$ cat src/rtl/uart_rx_frame_ctrl.sv
// uart_rx_frame_ctrl
// Turns the UART receiver byte stream into command frames of the form
// SOF, CMD, LEN, PAYLOAD[LEN], CSUM. One payload is buffered, length and
// XOR checksum are verified, an inter-byte timeout aborts stalled frames,
// and a completed frame is offered on a valid/ready handshake.
// Optional build macro: UART_FRAME_ERR_CNT_EN adds saturating 8-bit error
// counters (err_cnt_*) with a synchronous clear input err_cnt_clr.
module uart_rx_frame_ctrl #(
  parameter logic [7:0] SOF_BYTE     = 8'hAA,
  parameter int         MAX_LEN      = 16,
  parameter int         ADDR_W       = 4,
  parameter int         TIMEOUT_CLKS = 104170
) (
  input  logic              clk,
  input  logic              rst,
  input  logic              rx_valid,
  input  logic [7:0]        rx_data,
  output logic              frm_valid,
  input  logic              frm_ready,
  output logic [7:0]        frm_cmd,
  output logic [7:0]        frm_len,
  input  logic [ADDR_W-1:0] rd_addr,
  output logic [7:0]        rd_data,
  output logic              busy,
  output logic              err_csum,
  output logic              err_len,
  output logic              err_timeout,
`ifdef UART_FRAME_ERR_CNT_EN
  input  logic              err_cnt_clr,
  output logic [7:0]        err_cnt_csum,
  output logic [7:0]        err_cnt_len,
  output logic [7:0]        err_cnt_timeout,
  output logic [7:0]        err_cnt_overrun,
`endif
  output logic              err_overrun
);

  localparam logic [7:0]       MAX_LEN_B = 8'(MAX_LEN);
  localparam int               TMO_W     = (TIMEOUT_CLKS > 2) ? $clog2(TIMEOUT_CLKS) : 1;
  localparam logic [TMO_W-1:0] TMO_TERM  = TMO_W'(TIMEOUT_CLKS - 1);

  typedef enum logic [2:0] {
    ST_IDLE    = 3'd0,
    ST_CMD     = 3'd1,
    ST_LEN     = 3'd2,
    ST_PAYLOAD = 3'd3,
    ST_CSUM    = 3'd4,
    ST_HOLD    = 3'd5
  } state_t;

  state_t           state_r, state_s;
  logic [7:0]       csum_r, csum_s;
  logic [7:0]       idx_r, idx_s;
  logic [TMO_W-1:0] tmo_r, tmo_s;
  logic [7:0]       cmd_s, len_s;
  logic             valid_s;
  logic             wr_en_s;
  logic             tmo_term_s;
  logic             err_csum_s, err_len_s, err_timeout_s, err_overrun_s;
  logic [7:0]       pay_mem_r [2**ADDR_W];

  assign tmo_term_s = (tmo_r == TMO_TERM);

  // busy is decoded straight from the state register
  assign busy = (state_r != ST_IDLE);

  // Next-state, datapath updates and error pulse generation
  always_comb begin
    state_s       = state_r;
    csum_s        = csum_r;
    idx_s         = idx_r;
    tmo_s         = tmo_r;
    cmd_s         = frm_cmd;
    len_s         = frm_len;
    valid_s       = frm_valid;
    wr_en_s       = 1'b0;
    err_csum_s    = 1'b0;
    err_len_s     = 1'b0;
    err_timeout_s = 1'b0;
    err_overrun_s = 1'b0;
    case (state_r)
      ST_IDLE: begin
        tmo_s = {TMO_W{1'b0}};
        if (rx_valid && (rx_data == SOF_BYTE)) begin
          state_s = ST_CMD;
        end else begin
          state_s = ST_IDLE;
        end
      end
      ST_CMD: begin
        if (rx_valid) begin
          cmd_s   = rx_data;
          csum_s  = rx_data;
          tmo_s   = {TMO_W{1'b0}};
          state_s = ST_LEN;
        end else if (tmo_term_s) begin
          err_timeout_s = 1'b1;
          tmo_s         = {TMO_W{1'b0}};
          state_s       = ST_IDLE;
        end else begin
          tmo_s = tmo_r + TMO_W'(1);
        end
      end
      ST_LEN: begin
        if (rx_valid) begin
          tmo_s = {TMO_W{1'b0}};
          if (rx_data > MAX_LEN_B) begin
            err_len_s = 1'b1;
            state_s   = ST_IDLE;
          end else begin
            len_s  = rx_data;
            csum_s = csum_r ^ rx_data;
            idx_s  = 8'd0;
            if (rx_data != 8'd0) begin
              state_s = ST_PAYLOAD;
            end else begin
              state_s = ST_CSUM;
            end
          end
        end else if (tmo_term_s) begin
          err_timeout_s = 1'b1;
          tmo_s         = {TMO_W{1'b0}};
          state_s       = ST_IDLE;
        end else begin
          tmo_s = tmo_r + TMO_W'(1);
        end
      end
      ST_PAYLOAD: begin
        if (rx_valid) begin
          wr_en_s = 1'b1;
          csum_s  = csum_r ^ rx_data;
          idx_s   = idx_r + 8'd1;
          tmo_s   = {TMO_W{1'b0}};
          if (idx_r == (frm_len - 8'd1)) begin
            state_s = ST_CSUM;
          end else begin
            state_s = ST_PAYLOAD;
          end
        end else if (tmo_term_s) begin
          err_timeout_s = 1'b1;
          tmo_s         = {TMO_W{1'b0}};
          state_s       = ST_IDLE;
        end else begin
          tmo_s = tmo_r + TMO_W'(1);
        end
      end
      ST_CSUM: begin
        if (rx_valid) begin
          tmo_s = {TMO_W{1'b0}};
          if (rx_data == csum_r) begin
            valid_s = 1'b1;
            state_s = ST_HOLD;
          end else begin
            err_csum_s = 1'b1;
            state_s    = ST_IDLE;
          end
        end else if (tmo_term_s) begin
          err_timeout_s = 1'b1;
          tmo_s         = {TMO_W{1'b0}};
          state_s       = ST_IDLE;
        end else begin
          tmo_s = tmo_r + TMO_W'(1);
        end
      end
      ST_HOLD: begin
        tmo_s = {TMO_W{1'b0}};
        // A byte arriving while a frame is held is always dropped
        if (rx_valid) begin
          err_overrun_s = 1'b1;
        end else begin
          err_overrun_s = 1'b0;
        end
        if (frm_ready) begin
          valid_s = 1'b0;
          state_s = ST_IDLE;
        end else begin
          state_s = ST_HOLD;
        end
      end
      default: begin
        valid_s = 1'b0;
        tmo_s   = {TMO_W{1'b0}};
        state_s = ST_IDLE;
      end
    endcase
  end

  // Control state, frame header and registered error pulses
  always_ff @(posedge clk) begin
    if (rst) begin
      state_r     <= ST_IDLE;
      csum_r      <= 8'd0;
      idx_r       <= 8'd0;
      tmo_r       <= {TMO_W{1'b0}};
      frm_cmd     <= 8'd0;
      frm_len     <= 8'd0;
      frm_valid   <= 1'b0;
      err_csum    <= 1'b0;
      err_len     <= 1'b0;
      err_timeout <= 1'b0;
      err_overrun <= 1'b0;
    end else begin
      state_r     <= state_s;
      csum_r      <= csum_s;
      idx_r       <= idx_s;
      tmo_r       <= tmo_s;
      frm_cmd     <= cmd_s;
      frm_len     <= len_s;
      frm_valid   <= valid_s;
      err_csum    <= err_csum_s;
      err_len     <= err_len_s;
      err_timeout <= err_timeout_s;
      err_overrun <= err_overrun_s;
    end
  end

  // Payload buffer write port; contents survive reset
  always_ff @(posedge clk) begin
    if (wr_en_s) begin
      pay_mem_r[idx_r[ADDR_W-1:0]] <= rx_data;
    end
  end

  // Registered payload read port, one cycle latency
  always_ff @(posedge clk) begin
    if (rst) begin
      rd_data <= 8'd0;
    end else begin
      rd_data <= pay_mem_r[rd_addr];
    end
  end

`ifdef UART_FRAME_ERR_CNT_EN
  function automatic logic [7:0] sat_inc8(input logic [7:0] v, input logic en);
    if (en && (v != 8'hFF)) begin
      return v + 8'd1;
    end else begin
      return v;
    end
  endfunction

  // Saturating error counters; clear has priority over a pending increment
  always_ff @(posedge clk) begin
    if (rst || err_cnt_clr) begin
      err_cnt_csum    <= 8'd0;
      err_cnt_len     <= 8'd0;
      err_cnt_timeout <= 8'd0;
      err_cnt_overrun <= 8'd0;
    end else begin
      err_cnt_csum    <= sat_inc8(err_cnt_csum, err_csum);
      err_cnt_len     <= sat_inc8(err_cnt_len, err_len);
      err_cnt_timeout <= sat_inc8(err_cnt_timeout, err_timeout);
      err_cnt_overrun <= sat_inc8(err_cnt_overrun, err_overrun);
    end
  end
`endif

endmodule

$ cat config.mk
export PLATFORM = asap7
export DESIGN_NAME = uart_rx_frame_ctrl
export DESIGN_NICKNAME = d
export VERILOG_FILES = /design/src/rtl/uart_rx_frame_ctrl.sv
export SDC_FILE = /design/constraint.sdc
export NUM_CORES = 1
export LEC_CHECK = 0
export CAP_MARGIN = 5
export CORE_MARGIN = 3
export CORE_UTILIZATION = 45
export CORNER = BC
export CTS_BUF_LIST = BUFx8_ASAP7_75t_R
export DETAILED_ROUTE_END_ITERATION = 10
export DONT_BUFFER_PORTS = 1
export GPL_TIMING_DRIVEN = 1
export SLEW_MARGIN = 20
export SYNTH_ARGS = -nofsm -noshare
export SYNTH_HDL_FRONTEND = slang
export SYNTH_SLANG_ARGS = --single-unit
$ cat constraint.sdc
# times in ps, capacitances in fF
create_clock -name clk -period 230 [get_ports clk]
set_clock_uncertainty 10 [all_clocks]
set_input_delay 11.5 -clock clk [delete_from_list [all_inputs] [get_ports clk]]
set_output_delay 11.5 -clock clk [all_outputs]
set_load 1 [all_outputs]
==> results of run 1 <==
==> sequential cells by signal, summed over array words and instances (netlist names) <==
register / count
csum_r: 8
err_csum: 1
err_len: 1
err_overrun: 1
err_timeout: 1
frm_cmd: 8
frm_len: 8
frm_valid: 1
idx_r: 8
pay_mem_r: 128
rd_data: 8
state_r: 3
tmo_r: 17
==> synth_stat cells <==
cell / number / share of area
DFFHQNx1: 193 / 0.41
NAND2x1: 148 / 0.094
INVx1: 116 / 0.037
OA21x2: 97 / 0.072
AO21x1: 87 / 0.056
OA211x2: 79 / 0.067
BUFx2: 66 / 0.035
AND3x1: 52 / 0.033
NOR2x1: 49 / 0.031
OR3x1: 38 / 0.024
AND2x2: 28 / 0.018
OAI21x1: 23 / 0.020
BUFx3: 19 / 0.012
OR2x2: 19 / 0.012
OR4x1: 13 / 0.0097
XOR2x2: 11 / 0.013
AND4x1: 10 / 0.0074
OR5x1: 10 / 0.0085
XNOR2x2: 10 / 0.012
AO32x1: 9 / 0.0077
AOI21x1: 7 / 0.0060
AND2x4: 3 / 0.0032
AND5x1: 3 / 0.0026
AO221x1: 2 / 0.0021
AOI211x1: 1 / 0.0013
INVx2: 1 / 0.00043
MAJx2: 1 / 0.00096
NOR3x1: 1 / 0.0012
OA22x2: 1 / 0.0011
OAI22x1: 1 / 0.0011
==> per-layer routing <==
layer | global-route usage | up-vias | share of wire | routed length, um
M4 | 0.0262 | 22 | 0.10 | 293
M2 | 0.152 | 5248 | 0.43 | 1260
M7 | 0 | - | 0 | 0
M5 | 0.00920 | 0 | 0.0082 | 24
M1 | - | 3735 | - | -
M6 | 0 | 0 | 0 | 0
M3 | 0.120 | 413 | 0.46 | 1360
==> report_power, final <==
part	internal, mW	switching [mW]
sequential	1.28	0.0171
combinational	0.0962	0.0844
clock	0.413	0.553
total	1.79	0.655
==> cell families (layout without fill, tap and decap cells) <==
family,after synthesis,count (layout),synth area share
flip-flops,193,193,0.411
XOR/XNOR,21,21,0.0246
AO/OA/AOI/OAI,307,307,0.234
AND/OR/NAND/NOR,374,374,0.246
adder cells (fa/ha/maj),1,1,0.000957
buffers and inverters,202,237,0.0847
==> per-stage QoR <==
step                      area (um2)  setup WS, ps  total power, mW
after floorplan                  138         -33.0             1.51
after global placement           138          10.3             1.47
after detailed placement         138          9.32             1.47
after CTS                        148          7.78             2.45
after global routing             148         0.928             2.49
final                            148          8.04             2.44
==> worst max path at each step <==
| stage | from | to | slack, ps | cells after the start |
|---|---|---|---|---|
| 2_1_floorplan | tmo_r[0] | tmo_r[16] | -33 | 6 |
| 3_3_place_gp | tmo_r[0] | tmo_r[16] | 10 | 6 |
| 4_1_cts | state_r[0] | csum_r[7] | 8 | 8 |
| 3_5_place_dp | tmo_r[0] | tmo_r[16] | 9 | 6 |
| 6_report | state_r[0] | csum_r[7] | 8 | 8 |
| 5_1_grt | state_r[0] | csum_r[5] | 0.9 | 8 |
==> area by class of cell <==
type / instances / area [um2]
Fill cell: 1512 / 148
Multi-Input combinational cell: 703 / 69.3
Sequential cell: 193 / 56.3
Timing Repair Buffer: 88 / 7.25
Inverter: 117 / 5.16
Tap cell: 126 / 3.67
Clock inverter: 14 / 3.31
Clock buffer: 18 / 3.15
==> worst max-delay path: cells and delay by family, from the launching register on <==
family	cells	cell delay, ps
buffers and inverters	4	69
DFF	1	53
AOI/OAI and AO/OA	2	36
and+or+nand+nor	2	40
==> repair_timing <==
action / in CTS / in global routing
endpoints found under the setup margin: 0 / 2
endpoints found under the hold margin: 193 / 0
hold buffers: 47 / 0
gates resized for setup: 0 / 1
==> metrics list, run 1 <==
- The number of nets in the synthesized netlist is ~1100.
* Shortest period the worst path allows: about 220 ps
* H-tree levels: 4
- Placer congestion estimate: ~0.52
- Including well taps, the total number of placed cells is 1180.
- End of the worst register-to-register path: csum_r[7]
- After synthesis, the mean cell area works out to approximately 0.12 um2.
- RR Startpoint: state_r[0]
* Clock sink count: 193
- Global-route total usage across every layer: 0.0633
- The first global-routing pass estimated between 4 and 5 mm of wire.
- Final setup viols: 0
- For this run the aggregate overflow at the end of global routing stands at 0.
* Run status: finished clean
* Standby leakage power: between 100 and 150 nW
- Most frequent CP cell: BUFx3
* Crit path DAT: 255 ps
- TritonCTS built the clock tree.
* Share of cells above drive strength 1: 0.332
- The worst hold path begins at rx_data[7].
* Horizontal die dimension: about 23 um
- 0 antenna diodes ended up in the layout.
- Detailed-router iteration count before antenna repair: 4
- Power per unit of standard cell area: 16500 nW/um2
* Flops & latches, synth: 193
* Timing-limited maximum frequency: 4.51 GHz
- Data required time of the worst path: roughly 260 ps
* Setup slack on the worst flop-to-flop path: around 8.0 ps
- TritonCTS created 17 clock buffers.
* Worst hold path stage count: 3
- Routed WL: 2.94 mm
* Overall via count from detail_route: about 9400
- Leaving out fill and tap cells, the most frequent cells in the layout are 190 x DFFHQNx1, 147 x NAND2x1, 115 x INVx1.
- Std-Cell Core Area: 296 um2
- Detailed placement ended at an HPWL of ~1.8 mm.
- Antenna-violating nets left: 0
- In the final design database the tool counted between 1000 and 1500 nets.
- Pin placement for this block handled between 40 and 50 I/O pins.
- Die boundary height: 23.5 um
- For this run, design rule violations remaining after detail routing come to 0.
* Starting utilization of the core area: 0.464
* Ordered list of cells on the worst path: INVx2 > BUFx3 > OR3x1 > AND4x1 > BUFx3 > AO21x1 > AO32x1 > BUFx2
- The worst setup path is launched from a flip-flop.
- Critical path endpoint category: flip-flop
- The count of buffers added on input and output ports is 0.
- Number of buffers inserted to repair setup after CTS: 0
- Leaving out fill and tap cells, the most frequent cell in the layout is DFFHQNx1.
* Placement Rows: 63
* Syn. warnings: 1
* Clock Tree Buf Depth: 2
- Post-route clock period utilization: 0.965
* Area of the die: 550 um2
- Unrepaired setup endpoints after global routing: no
- Cell type of the slowest stage on the worst timing path: DFFHQNx2
- Entering global routing, the biggest net connects 120 pins.
- The largest single stage delay on the critical path is 53 ps.
- Non-filler instance count after layout: between 1000 and 1500
* Critical Setup Path Class: reg2reg
- Total negative slack for setup checks: 0 ps
* Combined area of all synthesized cells: between 100 and 150 um2
- The worst pin sits at a relative slew slack of 0.475.
- Relative to the synthesized area, the layout overhead comes to 8.06%.
* Number of DRC markers after the initial detailed-route iteration: 246
* Worst-case vdd ir drop: between 6 and 7 mV
- Clock latency on the worst-skew pair, taken at its later pin, is 51 ps.
- Clock-pin transition on the worst setup and hold timing paths: 17 ps
- Final Hold Fails: 0
- Max-slew violation total from the final report: 0
- Of the synthesized area, sequential elements account for 0.411.
* End point of the most critical hold path: pay_mem_r[0][7]
- Count of cell types in the netlist: 30
* Critical path fanouts, max: 16
- Via count of the first global-routing pass: 8318
* Max-cap check violation count: 0
- On the final layout, the worst hold slack is 4.29 ps.
* Path class of the lowest-slack min-delay path: in2reg
* Avg WL per Cell: roughly 2.3 um
- Synthesis handed over a netlist of 1098 instances.
- Clock root buffer: BUFx8
- For the pin with the worst max-slew slack, the measured transition is 168 ps.
- Reg2Reg Depth: 8
- Once layout is complete, the utilization of the core stands at 0.501.
* Number of vias per cell after detailed routing: 7.48
No activity file was read; power rests on OpenSTA's default activity.
==> inputs of run 2 (changes only) <==
Settings changed: ABC_AREA set to 1.
==> metrics list, run 2 <==
- Setup violations remaining at the end of the flow were counted as 0.
- Detailed-router iteration count before antenna repair: 4
- End of the worst register-to-register path: pay_mem_r[7][4]
* Power per unit of standard cell area: 15700 nW/um2
* Standby leakage power: around 96 nW
- The floorplan step defined a die boundary enclosing 557 um2.
* Data required time of the worst path: roughly 260 ps
- Violated checks: hold timing
* Routed M3 length: approximately 1.3 mm
- After legalization and detailed placement, the total HPWL measured 1.82 mm.
- Reg2Reg Depth: 8
- Hold path startpoint: rd_addr[1]
- The number of antenna diodes in the final layout is 0.
* Syn. warnings: 1
- Synthesis-to-layout area growth: 6.12%
- Across the VDD grid, the largest voltage drop is 6.64 mV.
- Sum of routed wire segments on M2: 1.26 mm
* Most frequent cell after synthesis: DFFHQNx1
- Number of nets in the synthesized netlist: 1117
- The number of global-route vias before repair was 8143.
* Overall via count from detail_route: between 9000 and 10000
- Gate Count Post-Synth: 1101
* Flops & latches, synth: approximately 190
* Post-Place Setup Slack: ~11 ps
- Max-slew violation total from the final report: 0
- Shortest period the worst path allows: between 200 and 250 ps
* Final Hold Fails: 1
- In this run, CTS created clock tree buffers numbering 17.
- Unrepaired setup endpoints after global routing: no
- For this design, the sink count on the clock tree is 193.
- For hold timing, the worst endpoint is rd_data[5].
- The floorplan has 64 rows.
- The worst setup path is captured at a flip-flop.
* Routed wl M4: 188 um
* Crit path DAT: between 200 and 300 ps
- Summed over all layers, the routed wires come to 2.82 mm.
- Cell type of the slowest stage on the worst timing path: DFFHQNx1
- Averaged over all synthesized cells, the footprint is 0.126 um2.
* Most frequent cells in the layout: 192 x DFFHQNx1, 181 x AO21x1, 158 x OA21x2
* Std-Cell Core Area: 303 um2
- Global-route total usage across every layer: 0.0610
- The share of synthesized area in the top cell type comes to 0.404.
* Ys flop type: DFFHQNx1
- After detailed routing, the average wire length per cell comes to 2.22 um.
- Static timing analysis puts the maximum clock frequency at 4.45 GHz.
* Number of buffers inserted to repair setup after CTS: 0
- Ordered list of cells on the worst path: INVx3 > NOR2x2 > AND3x4 > AND3x4 > NAND2x2 > NAND2x1 > OA21x2 > BUFx2
- The most numerous cell type found on the critical path is AND3x4.
- Fraction of synthesis flops using an asynchronous set or reset pin: 0
- Most common cell after layout, fill and taps aside: DFFHQNx1
- Global-route wire length before repair: 4.38 mm
- Final setup margin: 5.51 ps
* Share of cells above drive strength 1: 0.304
* Antenna-violating nets left: 0
* Clock Tree Buf Depth: 2
- Clock tree synthesis selected as its root buffer the cell BUFx8.
- H-tree levels: 4
* Cell type with the largest total area after synthesis: DFFHQNx1
- RR Startpoint: state_r[2]
* Critical Setup Path Class: reg2reg
- The die is 23.6 um tall.
* Final layout net count: 1148
- Ranking of synthesized cells by area: DFFHQNx1 40%, OA21x2 12%, AO21x1 11%, NAND2x1 8.2%, NOR2x1 4.6%
- Along the worst path, the maximum fanout reaches 16.
* Top post-synthesis cells by count: 193 x DFFHQNx1, 181 x AO21x1, 158 x OA21x2
* Post-route clock period utilization: 0.976
- Count of input and output buffers: 0
- Max FFs per register: 128
- Using the TritonRoute via totals, the vias-per-cell ratio works out to 7.18.
- TritonCTS built the clock tree.
- Worst slew slack as a fraction of its limit: 0.626
- Core occupancy in the finished layout: 0.487
* Clock-pin transition on the worst setup and hold timing paths: 17 ps
- The largest single stage delay on the critical path is ~45 ps.
- Worst hold margin: -0.117 ps
- The total overflow left after global routing is 0.
- Entering global routing, the biggest net connects 55 pins.
* Max-cap check violation count: 0
- Run status: finished, violations left
- Placer congestion estimate: 0.545
- Sequential fraction of the synthesis area: 0.404
- Total negative slack for setup checks: 0 ps
- 46 I/O pins were placed.
- Path class of the lowest-slack min-delay path: in2reg
* Power, Total: 2.33 mW
- The detailed router finished its first iteration with 159 violations.
- The synthesized netlist occupies a cell area of 139 um2.
* Top sig layer: M5
- DRC Markers: 0
- The initial utilization of the core area, before any placement, comes to 0.459.
- The worst hold path was traced through 5 stages.
- Element type at the critical path start: flip-flop
- Synthesis instantiated 35 different standard cells from the library.
* Horizontal die dimension: 23.6 um
- For the pin with the worst max-slew slack, the measured transition is around 120 ps.
- Setup slack on the worst flop-to-flop path: approximately 5.5 ps
- Skew-Pair Late Insertion Delay: between 50 and 60 ps
[run 2: changes by cell type in the layout (fill, tap and decap cells not counted), moves of 20 or more]
| cell | before | now |
|---|---|---|
| AND2x2 | 28 | 8 |
| AND3x1 | 52 | 27 |
| AO21x1 | 87 | 181 |
| AOI21x1 | 7 | 34 |
| NOR2x1 | 49 | 74 |
| OA211x2 | 79 | 8 |
| OA21x2 | 97 | 158 |
| OR3x1 | 37 | 0 |
[run 2: power breakdown]
| part | leakage, nW | internal [mW] | switching [mW] | total, mW |
|---|---|---|---|---|
| clock network | 3.67 | 0.405 | 0.484 | 0.890 |
| logic | 64.4 | 0.0760 | 0.0924 | 0.168 |
| registers | 28.3 | 1.27 | 0.00162 | 1.27 |
| total | 96.4 | 1.75 | 0.578 | 2.33 |
[run 2: final cells by class]
type / instances / area (um2)
Multi-Input combinational cell: 719 / 71.5
Timing Repair Buffer: 78 / 6.17
Sequential cell: 193 / 56.3
Fill cell: 1614 / 155
Clock inverter: 13 / 1.08
Tap cell: 128 / 3.73
Clock buffer: 19 / 3.32
Inverter: 123 / 5.74
[run 2: kinds of logic after synthesis]
logic type | synth area share
xor gates and xnor gates | 0.0230
and+or+nand+nor | 0.206
buffers and inverters | 0.0828
AOI/OAI and AO/OA | 0.284
DFF | 0.404
[run 2: per-stage QoR]
stage,cell area (um2),cells
finish,148,1273
global route,148,1273
CTS,148,1273
detailed placement,140,1188
global placement,140,1188
floorplan,139,1101
[run 2: how the worst max path moves through the flow]
stage | start | end | slack [ps] | cells past startpoint
4_1_cts | state_r[1] | pay_mem_r[7][4] | 8 | 7
2_1_floorplan | state_r[2] | pay_mem_r[3][7] | 6 | 8
5_1_grt | state_r[2] | pay_mem_r[7][4] | 0.7 | 8
3_5_place_dp | state_r[1] | csum_r[6] | 11 | 6
6_report | state_r[2] | pay_mem_r[7][4] | 6 | 8
3_3_place_gp | state_r[1] | csum_r[6] | 13 | 6
[run 2: timing repair]
item	CTS	global route
hold buffers	53	0
endpoints found under the hold margin	178	0
endpoints found under the setup margin	0	1
resized for setup	0	1
[run 2: worst max-delay path: cells and delay by family, from the launching register on]
family,cells,cell delay [ps]
AO/OA/AOI/OAI,1,17
buffers and inverters,2,24
flip-flops,1,45
AND/OR/NAND/NOR,5,109
[run 2: routing by layer]
| metal | GRT usage | vias to the layer above |
|---|---|---|
| M2 | 0.149 | 5104 |
| M4 | 0.0164 | 59 |
| M6 | 0 | 0 |
| M3 | 0.115 | 296 |
| M7 | 0 | - |
| M1 | - | 3679 |
| M5 | 0.0146 | 0 |
==> inputs of run 3 (changes only) <==
Settings changed: ABC_AREA 1 to unset.
Clock period 230 ps to 255 ps, I/O delays scaled along.
==> metrics list, run 3 (synthesis results as in run 1) <==
* Run status: finished clean
- Most frequent cells in the layout: 192 x DFFHQNx1, 147 x NAND2x1, 117 x INVx1
- Most frequent CP cell: BUFx3
- The initialized floorplan defines 63 standard-cell rows.
- Number of DRC markers after the initial detailed-route iteration: 193
- The analysis attributes to cell leakage a power of 97.3 nW.
- Total overflow reported by the global router: 0
- Post-route clock period utilization: 0.941
- Across the VDD grid, the largest voltage drop is 5.81 mV.
- Dividing the detail-routed wire length by the instance count gives 2.38 um.
- Element type at the critical path start: flip-flop
* Starting utilization of the core area: 0.464
- The largest single stage delay on the critical path is 60 ps.
- Antenna-violating nets left: 0
- Along the worst path, the maximum fanout reaches 16.
- The signal on the critical path passes through INVx1 > BUFx3 > OR3x1 > AND4x1 > BUFx3 > AO21x1 > AO32x1 > BUFx2.
- TritonCTS created 17 clock buffers.
* Share of cells above drive strength 1: 0.321
- Setup violations remaining at the end of the flow were counted as 0.
- Overall via count from detail_route: between 9000 and 10000
- The first global-routing pass estimated approximately 4.5 mm of wire.
- The critical path contains buffers and inverters numbering 4 combined.
- Via count of the first global-routing pass: 8244
- The pre-antenna-repair detailed-routing pass consisted of 3 iterations.
- Clock Tree Buf Depth: 2
- Placed wire-length estimate: ~1.8 mm
- Most common cell after layout, fill and taps aside: DFFHQNx1
* Final Hold Fails: 0
- Max-cap check violation count: 0
* Power per unit of standard cell area: 14500 nW/um2
* Horizontal die dimension: 23.5 um
* Core occupancy in the finished layout: 0.490
* Number of placed I/O pins: 46
* H-tree levels: 4
- Hold path startpoint: rd_addr[3]
* Post-CTS resize count: 0
* Slew @ Worst Pin: approximately 150 ps
- For the worst setup path, the data arrival time is 276 ps.
* Worst hold path stage count: 3
* Largest net degree at the start of global routing: 120
- Dividing the detail-routed via count by the number of cells gives 7.44.
- Die boundary height: about 23 um
- Shortest period the worst path allows: 240 ps
- The net count of the finished layout is around 1100.
- Worst slew slack as a fraction of its limit: 0.538
* TritonCTS clock tree: done
- Unrepaired setup endpoints after global routing: no
- On the critical path, the stage with the largest delay is an instance of DFFHQNx1.
- Critical Setup Path Class: reg2reg
* Reg2Reg Depth: 8
- Clock root buffer: BUFx8
- At the worst endpoint, the required time is around 300 ps.
- The critical path runs through a total of 8 cells.
* DRC Markers: 0
- Max-slew violation total from the final report: 0
* Max FFs per register: 128
* End of the worst register-to-register path: csum_r[3]
- The path class of the tightest hold or removal check is in2reg.
- For this design, the sink count on the clock tree is 193.
- Critical path's top delay family: buffers and inverters
- The final layout contains routed wiring with a total length of 2.97 mm.
- The congestion estimate from routability-driven global placement came to 0.511.
- Global-route total usage across every layer: 0.0636
- Skew-Pair Late Insertion Delay: 51 ps
- After clock tree synthesis, the clock-pin slew on the worst setup and hold paths is between 15 and 20 ps.
- Std-Cell Core Area: 296 um2
- Area of the die: 550 um2
- For this run, the top clock speed supported by timing is 4.17 GHz.
- The number of antenna diodes in the final layout is 0.
- Buffers placed on the I/O ports in this run total 0.
- Setup slack on the worst flop-to-flop path: about 15 ps
- Startpoint of the worst setup timing path: state_r[0]
* Worst hold margin: 4.75 ps
- Setup crit end: csum_r[3]
* Critical path endpoint category: flip-flop
- The worst register-to-register path begins at state_r[0].
* Synthesis-to-layout area growth: 5.67%
-- run 3: final cells by class --
| class | instances | area (um2) |
|---|---|---|
| fillers | 1587 | 151 |
| multi-input cells | 703 | 69.3 |
| clock inverters | 14 | 1.30 |
| inverters | 117 | 5.13 |
| repair buffers | 77 | 6.05 |
| clock buffers | 18 | 3.15 |
| flip-flops and latches | 193 | 56.3 |
| well taps | 126 | 3.67 |
-- run 3: worst min path at each step --
stage	end
after CTS	idx_r[4]
after floorplan	err_len
final	rd_data[6]
after global routing	rd_data[6]
after global placement	idx_r[7]
after detailed placement	idx_r[7]
-- run 3: what timing repair did --
action | in CTS | in global routing
hold buffers | 47 | 0
setup endpoints to repair | 0 | 0
hold endpoints to repair | 189 | 0
setup buffers | 0 | 0
-- run 3: worst min-delay path: cells and delay by family --
family,cells,cell delay (ps)
buffers and inverters,1,18
AO/OA/AOI/OAI,2,44
-- run 3: layer usage --
| layer | vias up | wire [um] | GRT usage |
|---|---|---|---|
| M4 | 45 | 304 | 0.0257 |
| M7 | - | 0 | 0 |
| M1 | 3713 | - | - |
| M5 | 0 | 53 | 0.0134 |
| M3 | 411 | 1390 | 0.123 |
| M2 | 5114 | 1220 | 0.146 |
| M6 | 0 | 0 | 0 |
-- run 3: report_power, final --
part / leakage [nW] / total, mW / switching [mW] / internal [mW]
registers: 29.2 / 1.17 / 0.0153 / 1.15
logic: 64.7 / 0.162 / 0.0759 / 0.0865
clock network: 3.50 / 0.777 / 0.430 / 0.347
total: 97.3 / 2.11 / 0.521 / 1.59
-- run 3: stage by stage --
stage,std cells,instance area [um2],worst slack [ps],power [mW],setup TNS (ps)
after floorplan,1098,137,-8.01,1.36,-8.01
after global routing,1248,145,7.73,2.15,0
after global placement,1169,137,17.7,1.33,0
after CTS,1248,145,19.1,2.12,0
after detailed placement,1169,137,15.4,1.33,0
final,1248,145,15.1,2.11,0
